## config.mk

```make
export PLATFORM = ihp-sg13g2
export DESIGN_NAME = controle_poli
export DESIGN_NICKNAME = d
export VERILOG_FILES = /design/src/rtl/controle_poli.sv
export SDC_FILE = /design/constraint.sdc
export NUM_CORES = 1
export LEC_CHECK = 0
export ABC_CLOCK_PERIOD_IN_PS = 800
export BUFFER_PORTS_ARGS = -buffer_cell sg13g2_buf_2
export CAP_MARGIN = 15
export CORE_AREA = 17 17 80 83
export CTS_BUF_LIST = sg13g2_buf_8
export CTS_CLUSTER_DIAMETER = 100
export DETAILED_ROUTE_END_ITERATION = 8
export DIE_AREA = 0 0 97 100
export PLACE_DENSITY = 0.31
export REMOVE_ABC_BUFFERS = 1
export SETUP_SLACK_MARGIN = 0.02
export SLEW_MARGIN = 20
export SYNTH_ARGS = -nofsm -noshare
export SYNTH_HDL_FRONTEND = slang
export SYNTH_SLANG_ARGS = --single-unit
export TNS_END_PERCENT = 5
```

## constraint.sdc

```tcl
create_clock -name ck -period 0.8 [get_ports ck]
set_clock_uncertainty 0.1 [all_clocks]
set_input_delay 0 -clock ck [delete_from_list [all_inputs] [get_ports ck]]
set_output_delay 0 -clock ck [all_outputs]
set_load 0.03 [all_outputs]
```

## src/rtl/controle_poli.sv

```systemverilog
// rtl/controle_poli.sv - Moore controller sequencing the A*X*X+B*X+C / A*X+B evaluation datapath
// Outputs decode only from state_q and mode_q; unused encodings fall back to IDLE.
module controle_poli (
  input  logic       ck,
  input  logic       rst,
  input  logic       start,
  input  logic       lin,
  output logic       lx,
  output logic [1:0] m0,
  output logic [1:0] m1,
  output logic [1:0] m2,
  output logic       h,
  output logic       ls,
  output logic       lh,
  output logic       done,
  output logic       busy
);

  typedef enum logic [2:0] {
    S_IDLE   = 3'd0,
    S_LOAD   = 3'd1,
    S_MUL_AX = 3'd2,
    S_ADD_B  = 3'd3,
    S_MUL_HX = 3'd4,
    S_ADD_C  = 3'd5,
    S_FIM    = 3'd6
  } state_e;

  state_e state_q, state_d;
  logic   mode_q, mode_d;

  always_ff @(posedge ck or negedge rst) begin
    if (!rst) begin
      state_q <= S_IDLE;
      mode_q  <= 1'b0;
    end else begin
      state_q <= state_d;
      mode_q  <= mode_d;
    end
  end

  // mode_q is only rewritten on acceptance in IDLE, so start while busy cannot disturb it
  always_comb begin
    state_d = S_IDLE;
    mode_d  = mode_q;
    case (state_q)
      S_IDLE: begin
        if (start) begin
          state_d = S_LOAD;
          mode_d  = lin;
        end else begin
          state_d = S_IDLE;
        end
      end
      S_LOAD:   state_d = S_MUL_AX;
      S_MUL_AX: state_d = S_ADD_B;
      S_ADD_B:  state_d = mode_q ? S_FIM : S_MUL_HX;
      S_MUL_HX: state_d = S_ADD_C;
      S_ADD_C:  state_d = S_FIM;
      S_FIM:    state_d = S_IDLE;
      default:  state_d = S_IDLE;
    endcase
  end

  always_comb begin
    lx   = 1'b0;
    m0   = 2'b00;
    m1   = 2'b00;
    m2   = 2'b00;
    h    = 1'b0;
    ls   = 1'b0;
    lh   = 1'b0;
    done = 1'b0;
    busy = 1'b0;
    case (state_q)
      S_IDLE: ;
      S_LOAD: begin
        lx   = 1'b1;
        busy = 1'b1;
      end
      S_MUL_AX: begin
        m0   = 2'b01;
        h    = 1'b1;
        lh   = 1'b1;
        busy = 1'b1;
      end
      S_ADD_B: begin
        m1   = 2'b11;
        m2   = 2'b01;
        m0   = 2'b10;
        ls   = mode_q;
        lh   = ~mode_q;
        busy = 1'b1;
      end
      S_MUL_HX: begin
        m1   = 2'b11;
        h    = 1'b1;
        lh   = 1'b1;
        busy = 1'b1;
      end
      S_ADD_C: begin
        m1   = 2'b11;
        m2   = 2'b01;
        m0   = 2'b11;
        ls   = 1'b1;
        busy = 1'b1;
      end
      S_FIM: begin
        done = 1'b1;
        busy = 1'b1;
      end
      default: ;
    endcase
  end

endmodule

```

==> summary.md, run 1 <==
| Metric | Value |
|---|---|
| First DRT Iteration DRCs | 34 |
| Clk sinks | 4 |
| Core area | 3770 sq um |
| Ant diodes | 0 |
| CP Class | reg2out |
| # H-tree levels | 1 |
| Unrepaired setup endpoints after global routing | yes |
| Wirelength, routed | ~1400 um |
| Final hold violations | 0 |
| Slew HR | 0.964 |
| Routability Congestion | 0.460 |
| R2r setup slk | around 0.07 ns |
| Worst-margin pin slew | between 0.08 and 0.09 ns |
| Final Cycle Share | 1.05 |
| Final setup viols | 9 |
| Top_reg_cell synth | dfrbpq_1 |
| Drt drc | 0 |
| Post-Syn Area per Cell | 13.1 sq um |
| Worst setup margin | -0.0432 ns |
| Leak Pwr | roughly 190 nW |
| Dpl ws | -0.00164 ns |
| Top cell type's share of synthesized area | 0.365 |
| Max Clk Rate | 1190 MHz |
| Area of the multi-input gates | 281 sq um |
| Top cells by count, synth | nor2_1 (5), a21oi_1 (4), buf_1 (4), dfrbpq_1 (4), o21ai_1 (4) |
| Required @ worst endpoint | 0.70 ns |
| Final TNS setup | -0.218 ns |
| Final Slew Violations | 0 |
| Most common cell in the netlist | nor2_1 |
| Hpwl dp | roughly 1100 um |
| Grt total ovfl | 0 |
| Clk Latency, worst-skew pair | 0.12 ns |
| Share of cells above drive strength 1 | 0.587 |
| # Taps | 0 |
| Synth Warn # | 1 |
| Netlist cell types | 20 |
| Port bufs | 14 |
| Crit path DAT | 0.74 ns |
| Area leader, netlist | dfrbpq_1 |
| Routed Antenna Nets | 0 |
| Fill count | approximately 270 |
| Post-DR wirelength/cell | 22.5 um |
| Global Route Usage Sum | 0.0237 |
| CP max FO | 6 |
| Clock-pin transition on the worst setup and hold timing paths | 0.02 ns |
| Critical Path Start Type | register |
| Max-fanout violation count | 0 |
| Initial antenna violation count | 0 |
| Vias after detailed routing | between 300 and 400 |
| CTS Buf Count | 3 |
| Mapped Area | ~540 sq um |
| VDD IR max | 0.00711 V |
| CTS tree | built |
| Die H | 100 um |
| Synthesized flop and latch total | 4 |
| CTS root buf | buf_8 |
| Hold WC Path Type | in2reg |
| TritonRoute pass-1 iters | 4 |
| Vias in the first global route | 354 |
| CP Capture Type | output port |
| Power per Cell Area | 2420 nW/um^2 |
| Sequential share of the synthesized area | 0.365 |
| Initial core utilization | 0.142 |
| Synth Instances | 41 |
| Max Cap Viol | 0 |
| Die X-Extent | a little under 100 um |
| Rows | 16 |
| Synth-to-Final Area Change | 59.5% |
| Largest net degree at the start of global routing | 7 |
| CTS max path bufs | 2 |
| Die ar. | 9700 sq um |
| FF/Latch Area | 201 sq um |
| Nets | ~70 |
| First-pass GRT wire length | roughly 2400 um |
| Vias per inst | 5.02 |
| # IOs | 16 |
| Ranking of synthesized cells by area | dfrbpq_1 (36%), a21oi_1 (6.8%), nor2_1 (6.8%) |
| Status | finished, violations left |
| Violated checks | setup timing |
| Crit path time final | 0.843 ns |
worst max-delay path, stage by stage (launching register included):
cell,delay [ns]
dfrbpq_2,0.20
buf_2,0.10
nor2b_2,0.08
nor2_2,0.06
nor2_2,0.06
buf_2,0.12
sequential cells by signal, summed over array words and instances, names as in the netlist:
register	cells
state_q	3
mode_q	1
logic make-up after synthesis:
group / count (synthesis) / share of synthesized area
flip-flops: 4 / 0.365
other: 1 / 0.0135
AO/OA/AOI/OAI: 8 / 0.135
AND/OR/NAND/NOR: 18 / 0.304
multiplexers: 1 / 0.0338
buffers and inverters: 9 / 0.149
area by class of cell:
type,instances,area share
tie,1,0.00847
inverter,3,0.0233
multi-input combinational,27,0.328
clock buffer,3,0.0826
sequential,4,0.235
timing repair buffer,25,0.322
worst paths after layout:
check,startpoint,endpoint,cells after the start
max in group asynchronous,rst,state_q[1],2
min reg2reg,mode_q,mode_q,1
min in group asynchronous,rst,state_q[2],2
min,start,state_q[0],3
max,state_q[1],m2[0],5
max reg2reg,state_q[1],state_q[0],3
cell usage in the layout (no fill, tap or decap), types with 2 or more instances in the layout:
master         instances
dfrbpq_2               3
buf_8                  5
buf_1                  3
nand3_1                2
inv_2                  2
nor3_1                 2
nor2b_2                2
a21oi_1                4
nor2_2                 5
o21ai_1                4
buf_4                  2
buf_2                 16
dlygate4sd3_1          2
metal layers:
metal	wire (um)	track usage	vias up
Metal4	8	0	0
Metal2	790	0.0698	138
Metal1	-	-	176
Metal3	616	0.0311	2
Metal5	0	0	-
what timing repair did:
item / 4_1_cts / 5_1_grt
endpoints found under the hold margin: 5 / 0
pin swaps: 0 / 2
resized for setup: 16 / 7
endpoints found under the setup margin: 11 / 12
hold buffers: 2 / 0
setup buffers: 1 / 0
stage by stage:
stage	util	area [sq um]	power (W)	cells	hold slack, ns
6_report	0.227	856	0.00207	63	0.0107
3_5_place_dp	0.175	660	0.00150	57	0.0937
5_1_grt	0.227	856	0.00222	63	0.0255
4_1_cts	0.217	818	0.00200	63	0.00970
2_1_floorplan	-	475	0.00109	35	-0.00299
3_3_place_gp	0.175	660	0.00152	57	0.0945
power by group:
group          total (W)  switching, W  internal (W)
registers       0.000506     0.0000839      0.000423
logic            0.00122      0.000680      0.000541
clock network   0.000342     0.0000681      0.000274
Power figures use the tool's default switching activity.
==> run 2: changes to the inputs <==
--- a/config.mk
+++ b/config.mk
@@ -5,7 +5,8 @@
 export SDC_FILE = /design/constraint.sdc
 export NUM_CORES = 1
 export LEC_CHECK = 0
-export ABC_CLOCK_PERIOD_IN_PS = 800
+export ABC_AREA = 1
+export ABC_CLOCK_PERIOD_IN_PS = 900
 export BUFFER_PORTS_ARGS = -buffer_cell sg13g2_buf_2
 export CAP_MARGIN = 15
 export CORE_AREA = 17 17 80 83
@@ -13,7 +14,7 @@
 export CTS_CLUSTER_DIAMETER = 100
 export DETAILED_ROUTE_END_ITERATION = 8
 export DIE_AREA = 0 0 97 100
-export PLACE_DENSITY = 0.31
+export PLACE_DENSITY = 0.3
 export REMOVE_ABC_BUFFERS = 1
 export SETUP_SLACK_MARGIN = 0.02
 export SLEW_MARGIN = 20
==> constraint.sdc (replaced) <==
create_clock -name ck -period 0.9 [get_ports ck]
set_clock_uncertainty 0.1 [all_clocks]
set_input_delay 0 -clock ck [delete_from_list [all_inputs] [get_ports ck]]
set_output_delay 0 -clock ck [all_outputs]
set_load 0.03 [all_outputs]
==> run 2 against run 1 <==
  * The flow now finishes without violations
  * Die area unchanged
  * Design area fell by 9.7%
  * Combinational power is 32% lower
  * Non-clock buffer count down 2
  * Critical path depth is the same
  * Setup slack gained 0.079 ns
  * Register-to-register slack improved by 0.02 ns
  * Sequential share of layout area up 2.5 points
  * Synthesized cell count down 4.9%
  * Sequential cell count did not move
  * Via count is 7.3% lower
  * Area after synthesis is 11% lower
  * Critical path type unchanged
  * Highest routed layer unchanged
==> summary.md, run 2 <==
| Metric | Value |
|---|---|
| Status | finished clean |
| CTS Buf Count | 3 |
| Fill count | between 200 and 300 |
| Critical Path Max Stage Delay | 0.21 ns |
| # Taps | 0 |
| Routability Congestion | 0.499 |
| Nets | 67 |
| Crit path DAT | 0.76 ns |
| Top cells by count, synth | nand2_1 (11), buf_1 (4), dfrbpq_1 (4), inv_1 (4), nand3_1 (4) |
| Power per Cell Area | 2050 nW/um^2 |
| Clk sinks | 4 |
| Max Cap Viol | 0 |
| TritonRoute pass-1 iters | 4 |
| Sequential share of the synthesized area | 0.411 |
| CTS tree | built |
| Grt total ovfl | 0 |
| Ranking of synthesized cells by area | dfrbpq_1 (41%), nand2_1 (17%), nand3_1 (7.6%) |
| R2r setup slk | ~0.090 ns |
| Worst-margin pin slew | 0.177 ns |
| Largest registers | state_q x3, mode_q x1 |
| Required @ worst endpoint | 0.80 ns |
| Final hold violations | 0 |
| Most common cell in the netlist | nand2_1 |
| Largest net degree at the start of global routing | 9 |
| R2R Path Start | state_q[1] |
| Post-synthesis mux area share | 0 |
| CTS max path bufs | 2 |
| Post-Syn Area per Cell | ~12 sq um |
| Synthesized flop and latch total | 4 |
| Slew HR | 0.929 |
| Sw frac | 0.407 |
| Metal4 wire len | 3 um |
| Flop pwr share | 0.282 |
| Port bufs | 14 |
| Die H | 100 um |
| CP max FO | 4 |
| # H-tree levels | 1 |
| Top Family by Delay on Critical Path | buffers and inverters |
| Routed Antenna Nets | 0 |
| Drt drc | 0 |
| First DRT Iteration DRCs | 11 |
| Final Cycle Share | 0.961 |
| Simple-gate area share of the yosys netlist | 0.426 |
| Largest family of logic cells by synthesized area | simple AND/OR/NAND/NOR gates |
| Vias in the first global route | 289 |
| First-pass GRT wire length | 1740 um |
| Final Slew Violations | 0 |
| Worst hold stages | 2 |
| Top_reg_cell synth | dfrbpq_1 |
| Commonest non-fill, non-tap cell in the layout | buf_2 |
| Clk pwr share | 0.193 |
| Synth-to-Final Area Change | 62.0% |
| Netlist cell types | 15 |
| Unrepaired setup endpoints after global routing | yes |
| Top cell type's share of synthesized area | 0.411 |
| Share of cells above drive strength 1 | 0.443 |
| Most flops, register | state_q |
| Vias after detailed routing | 293 |
| Initial core utilization | 0.126 |
| Commonest non-fill, non-tap cells in the layout | buf_2 (13), nand2_1 (10), buf_1 (5) |
| Metal3 WL | 548 um |
| VDD IR max | 0.00823 V |
| Crit. Startpoint | state_q[1] |
| Slowest-stage cell, CP | dfrbpq_2 |
| Rows | 16 |
| Fin area | 773 sq um |
| Finished Layout Cells | between 60 and 70 |
| Fin util | 0.205 |
| CTS root buf | buf_8 |
| Max Clk Rate | 1160 MHz |
| Core area | 3770 sq um |
| Hold Startpoint | mode_q |
| Hold WC Path Type | reg2reg |
| Vias per inst | 4.80 |
| Mapped Area | between 400 and 500 sq um |
| Hpwl dp | 934 um |
| CP Class | reg2out |
| Post-DR wirelength/cell | 19.2 um |
| Die X-Extent | 97 um |
| Metal2 WL | 620 um |
| Synth Instances | 39 |
| Global Route Usage Sum | 0.0179 |
| Critical Path Start Type | register |
| Synth Warn # | 1 |
| Crit path time final | 0.865 ns |
| Clock-pin transition on the worst setup and hold timing paths | 0.02 ns |
| Placement Cell Area | 575 sq um |
| XOR/XNOR Fraction of Synth Area | 0 |
| Max FFs per register | 3 |
| Combinational share of power | 0.525 |
| Switching power | 0.000643 W |
| Internal power | 0.000938 W |
| WP buf/inv | 3 |
| Reg-to-Reg End | state_q[2] |
| Initial antenna violation count | 0 |
| Max-fanout violation count | 0 |
| Die ar. | 9700 sq um |
| Ant diodes | 0 |
| Hold Path Sink | mode_q |
| CP cell instances | inv_4 > nand3_1 > buf_1 > nand3_1 > buf_2 |
| CP Capture Type | output port |
| Reg2reg path depth | 5 |
| Placed Cells | slightly below 50 |
| Final setup viols | 0 |
| Most Frequent Cell on Critical Path | nand3_1 |
| Leak Pwr | 192 nW |
| Compound-Gate Fraction of Synth Area | 0.0190 |
| Wirelength, routed | 1170 um |
| # IOs | 16 |
| Clk Latency, worst-skew pair | 0.12 ns |
| Area leader, netlist | dfrbpq_1 |
run 2: what timing repair did:
action / in CTS / in global routing
endpoints found under the setup margin: 8 / 8
hold buffers: 3 / 0
setup buffers: 2 / 5
endpoints found under the hold margin: 6 / 0
resized for setup: 3 / 4
pin swaps: 2 / 2
run 2: worst register-to-register path, stage by stage, from the launching register on:
cell and delay (ns):
dfrbpq_2 0.21, inv_4 0.04, nand3_1 0.04, buf_1 0.08
nand3_1 0.13, buf_1 0.10
run 2: metal layers:
layer | track usage | vias up | part of all wire
Metal1 | - | 167 | -
Metal3 | 0.0304 | 2 | 0.47
Metal4 | 0 | 0 | 0.0026
Metal5 | 0 | - | 0
Metal2 | 0.0432 | 124 | 0.53
run 2: layout make-up:
class	instances	area, sq um	area share
tie cells	1	7.26	0.00939
repair buffers	23	241	0.312
multi-input cells	25	220	0.284
flip-flops and latches	4	201	0.261
inverters	5	32.7	0.0423
clock buffers	3	70.8	0.0915
run 2: through the flow:
stage	hold slack, ns	power, W	setup slack [ns]	TNS, ns
3_5_place_dp	0.0887	0.00116	0.0689	0
5_1_grt	0.228	0.00168	-0.0484	-0.158
4_1_cts	0.213	0.00150	0.0252	0
6_report	0.208	0.00158	0.0353	0
3_3_place_gp	0.0965	0.00119	0.0233	0
2_1_floorplan	-0.00299	0.000896	-0.255	-0.255
run 2: kinds of logic after synthesis:
kind of cell           count (synthesis)
DFF                                    4
buffers and inverters                  9
AOI/OAI and AO/OA                      1
other                                  1
and+or+nand+nor                       24
run 2: how the worst max path moves through the flow:
stage          slack, ns    endpoint  cells past startpoint
6_report            0.04       m1[0]                      5
5_1_grt            -0.05       m1[1]                      5
4_1_cts             0.03       m1[1]                      5
3_5_place_dp        0.07       m1[1]                      3
3_3_place_gp        0.02       m1[1]                      3
2_1_floorplan      -0.25  state_q[2]                      3
run 2: power by group through the flow:
| stage | Clock (W) | Combinational (W) | Sequential, W |
|---|---|---|---|
| finish | 0.000305 | 0.000830 | 0.000446 |
| floorplan | 0 | 0.000478 | 0.000418 |
| CTS | 0.000307 | 0.000748 | 0.000443 |
| global placement | 0 | 0.000748 | 0.000439 |
| detailed placement | 0 | 0.000731 | 0.000432 |
| global route | 0.000317 | 0.000904 | 0.000457 |
==> run 3: changes to the inputs <==
--- a/config.mk
+++ b/config.mk
@@ -12,6 +12,7 @@
 export CORE_AREA = 17 17 80 83
 export CTS_BUF_LIST = sg13g2_buf_8
 export CTS_CLUSTER_DIAMETER = 100
+export CTS_CLUSTER_SIZE = 7
 export DETAILED_ROUTE_END_ITERATION = 8
 export DIE_AREA = 0 0 97 100
 export PLACE_DENSITY = 0.3
==> constraint.sdc (replaced) <==
create_clock -name ck -period 0.9 [get_ports ck]
set_clock_uncertainty 0.1 [all_clocks]
set_input_delay 0 -clock ck [delete_from_list [all_inputs] [get_ports ck]]
set_output_delay 0 -clock ck [all_outputs]
set_load 0.02 [all_outputs]
==> run 3 against run 2 <==
  * First-iteration DRC count is 140% higher
  * Utilization is 0.19 points higher
  * Clock power hardly changed
  * Register-to-register slack hardly changed
  * Design area is 0.94% higher
  * Critical path type unchanged
  * Largest cell class unchanged
==> summary.md, run 3 (synthesis gave the netlist of run 2 again) <==
| Metric | Value |
|---|---|
| Initial antenna violation count | 0 |
| Max FFs per register | 3 |
| Slew HR | 0.949 |
| Crit path DAT | 0.76 ns |
| # IOs | 16 |
| Sw frac | 0.379 |
| Internal power | 0.000914 W |
| Worst setup margin | 0.0396 ns |
| Global Route Usage Sum | 0.0207 |
| # H-tree levels | 1 |
| Most flops, register | state_q |
| Critical Path Start Type | register |
| CP Class | reg2out |
| Combinational share of power | 0.487 |
| Final Slew Violations | 0 |
| Metal4 wire len | 0 um |
| Unrepaired setup endpoints after global routing | yes |
| R2R Path Start | state_q[1] |
| Final Cycle Share | 0.956 |
| Synth-to-Final Area Change | 63.5% |
| Max Clk Rate | 1160 MHz |
| CTS tree | built |
| Die ar. | 9700 sq um |
| Core area | 3770 sq um |
| Largest registers | state_q x3, mode_q x1 |
| CTS root buf | buf_8 |
| Rows | 16 |
| Vias per inst | 4.85 |
| Final setup viols | 0 |
| Switching power | between 0.0005 and 0.0006 W |
| Crit path time final | around 0.86 ns |
| Slowest-stage cell, CP | dfrbpq_2 |
| Die H | 100 um |
| Ant diodes | 0 |
| Most Frequent Cell on Critical Path | nand3_1 |
| Final hold violations | 0 |
| First DRT Iteration DRCs | 26 |
| First-pass GRT wire length | 1990 um |
| Max layer used | Metal3 |
| Commonest non-fill, non-tap cells in the layout | buf_2 (15), nand2_1 (10), buf_1 (5), nand3_1 (4) |
| Hpwl dp | 970 um |
| Leak Pwr | 190 nW |
| Hold WC Path Type | reg2reg |
| Max Cap Viol | 0 |
| Die X-Extent | roughly 97 um |
| Clk sinks | 4 |
| Nets | 68 |
| Hold Startpoint | mode_q |
| CP Capture Type | output port |
| Dpl ws | 0.0595 ns |
| Required @ worst endpoint | around 0.80 ns |
| CP max FO | 3 |
| Status | finished clean |
| CTS Buf Count | 3 |
| Metal3 WL | 581 um |
| Crit. Startpoint | state_q[1] |
| Clk pwr share | 0.208 |
| CP cell instances | inv_4 > nand3_1 > buf_4 > nand3_1 > buf_2 |
| # Taps | 0 |
| Flop pwr share | 0.305 |
| Top Family by Delay on Critical Path | buffers and inverters |
| Initial core utilization | 0.126 |
| Power per Cell Area | 1890 nW/um^2 |
| Largest net degree at the start of global routing | 9 |
| Total power | 0.00147 W |
| Commonest non-fill, non-tap cell in the layout | buf_2 |
| Worst-margin pin slew | 0.127 ns |
| Fin util | 0.207 |
| Max-fanout violation count | 0 |
| CTS max path bufs | 2 |
| Port bufs | 14 |
| Vias in the first global route | 309 |
| Wirelength, routed | 1240 um |
| WP buf/inv | 3 |
| Metal2 WL | 653 um |
| VDD IR max | between 0.005 and 0.006 V |
| Routability Congestion | 0.499 |
| Grt total ovfl | 0 |
| TritonRoute pass-1 iters | 4 |
| Post-DR wirelength/cell | roughly 20 um |
| Vias after detailed routing | roughly 300 |
| Clk Latency, worst-skew pair | 0.12 ns |
| Clock-pin transition on the worst setup and hold timing paths | 0.02 ns |
| Drt drc | 0 |
| Critical Path Max Stage Delay | 0.21 ns |
| Routed Antenna Nets | 0 |
| Share of cells above drive strength 1 | 0.500 |
## run 3: cell types whose count changed in the layout (fill, tap and decap cells not counted), sizes merged
cell,before,now
buf,23,24
## run 3: path summary, 6_finish.rpt
check	cells after the start	slack [ns]	endpoint
worst max register to register	5	0.08	state_q[2]
worst max-delay path	5	0.04	m1[0]
min in group asynchronous	2	0.34	state_q[2]
worst min register to register	2	0.21	mode_q
worst min-delay path	2	0.21	mode_q
max in group asynchronous	2	0.33	mode_q
## run 3: final cells by class
| cell class | instances | area [sq um] |
|---|---|---|
| Fill cell | 284 | 2990 |
| Sequential cell | 4 | 201 |
| Tie cell | 1 | 7.26 |
| Timing Repair Buffer | 24 | 236 |
| Clock buffer | 3 | 70.8 |
| Multi-Input combinational cell | 25 | 230 |
| Inverter | 5 | 34.5 |
## run 3: worst register-to-register path, delay by kind of cell (launching register included)
kind	cells	stage delay [ns]
buffers and inverters	3	0.23
AND/OR/NAND/NOR	2	0.16
flip-flops	1	0.21
## run 3: through the flow
| stage | cells | hold WS (ns) | cell area, sq um | TNS (ns) |
|---|---|---|---|---|
| global placement | 49 | 0.0956 | 575 | 0 |
| global route | 62 | 0.233 | 780 | -0.112 |
| finish | 62 | 0.207 | 780 | 0 |
| CTS | 56 | 0.214 | 719 | 0 |
| floorplan | 35 | -0.00299 | 448 | -0.0785 |
| detailed placement | 49 | 0.0836 | 575 | 0 |
## run 3: power groups by stage
stage / registers, W / clock network [W] / logic [W]
4_1_cts: 0.000445 / 0.000309 / 0.000658
5_1_grt: 0.000459 / 0.000322 / 0.000803
2_1_floorplan: 0.000418 / 0 / 0.000381
6_report: 0.000450 / 0.000306 / 0.000718
3_3_place_gp: 0.000439 / 0 / 0.000648
3_5_place_dp: 0.000433 / 0 / 0.000633
## run 3: timing repair
action,4_1_cts,5_1_grt
endpoints found under the setup margin,8,5
pin swaps,2,2
setup buffers,1,6
hold endpoints to repair,6,0
gates resized for setup,4,4
hold buffers,3,0
## run 3: routing by layer
| layer | track usage | vias to the layer above |
|---|---|---|
| Metal1 | - | 168 |
| Metal2 | 0.0506 | 133 |
| Metal3 | 0.0346 | 0 |
| Metal4 | 0 | 0 |
| Metal5 | 0 | - |
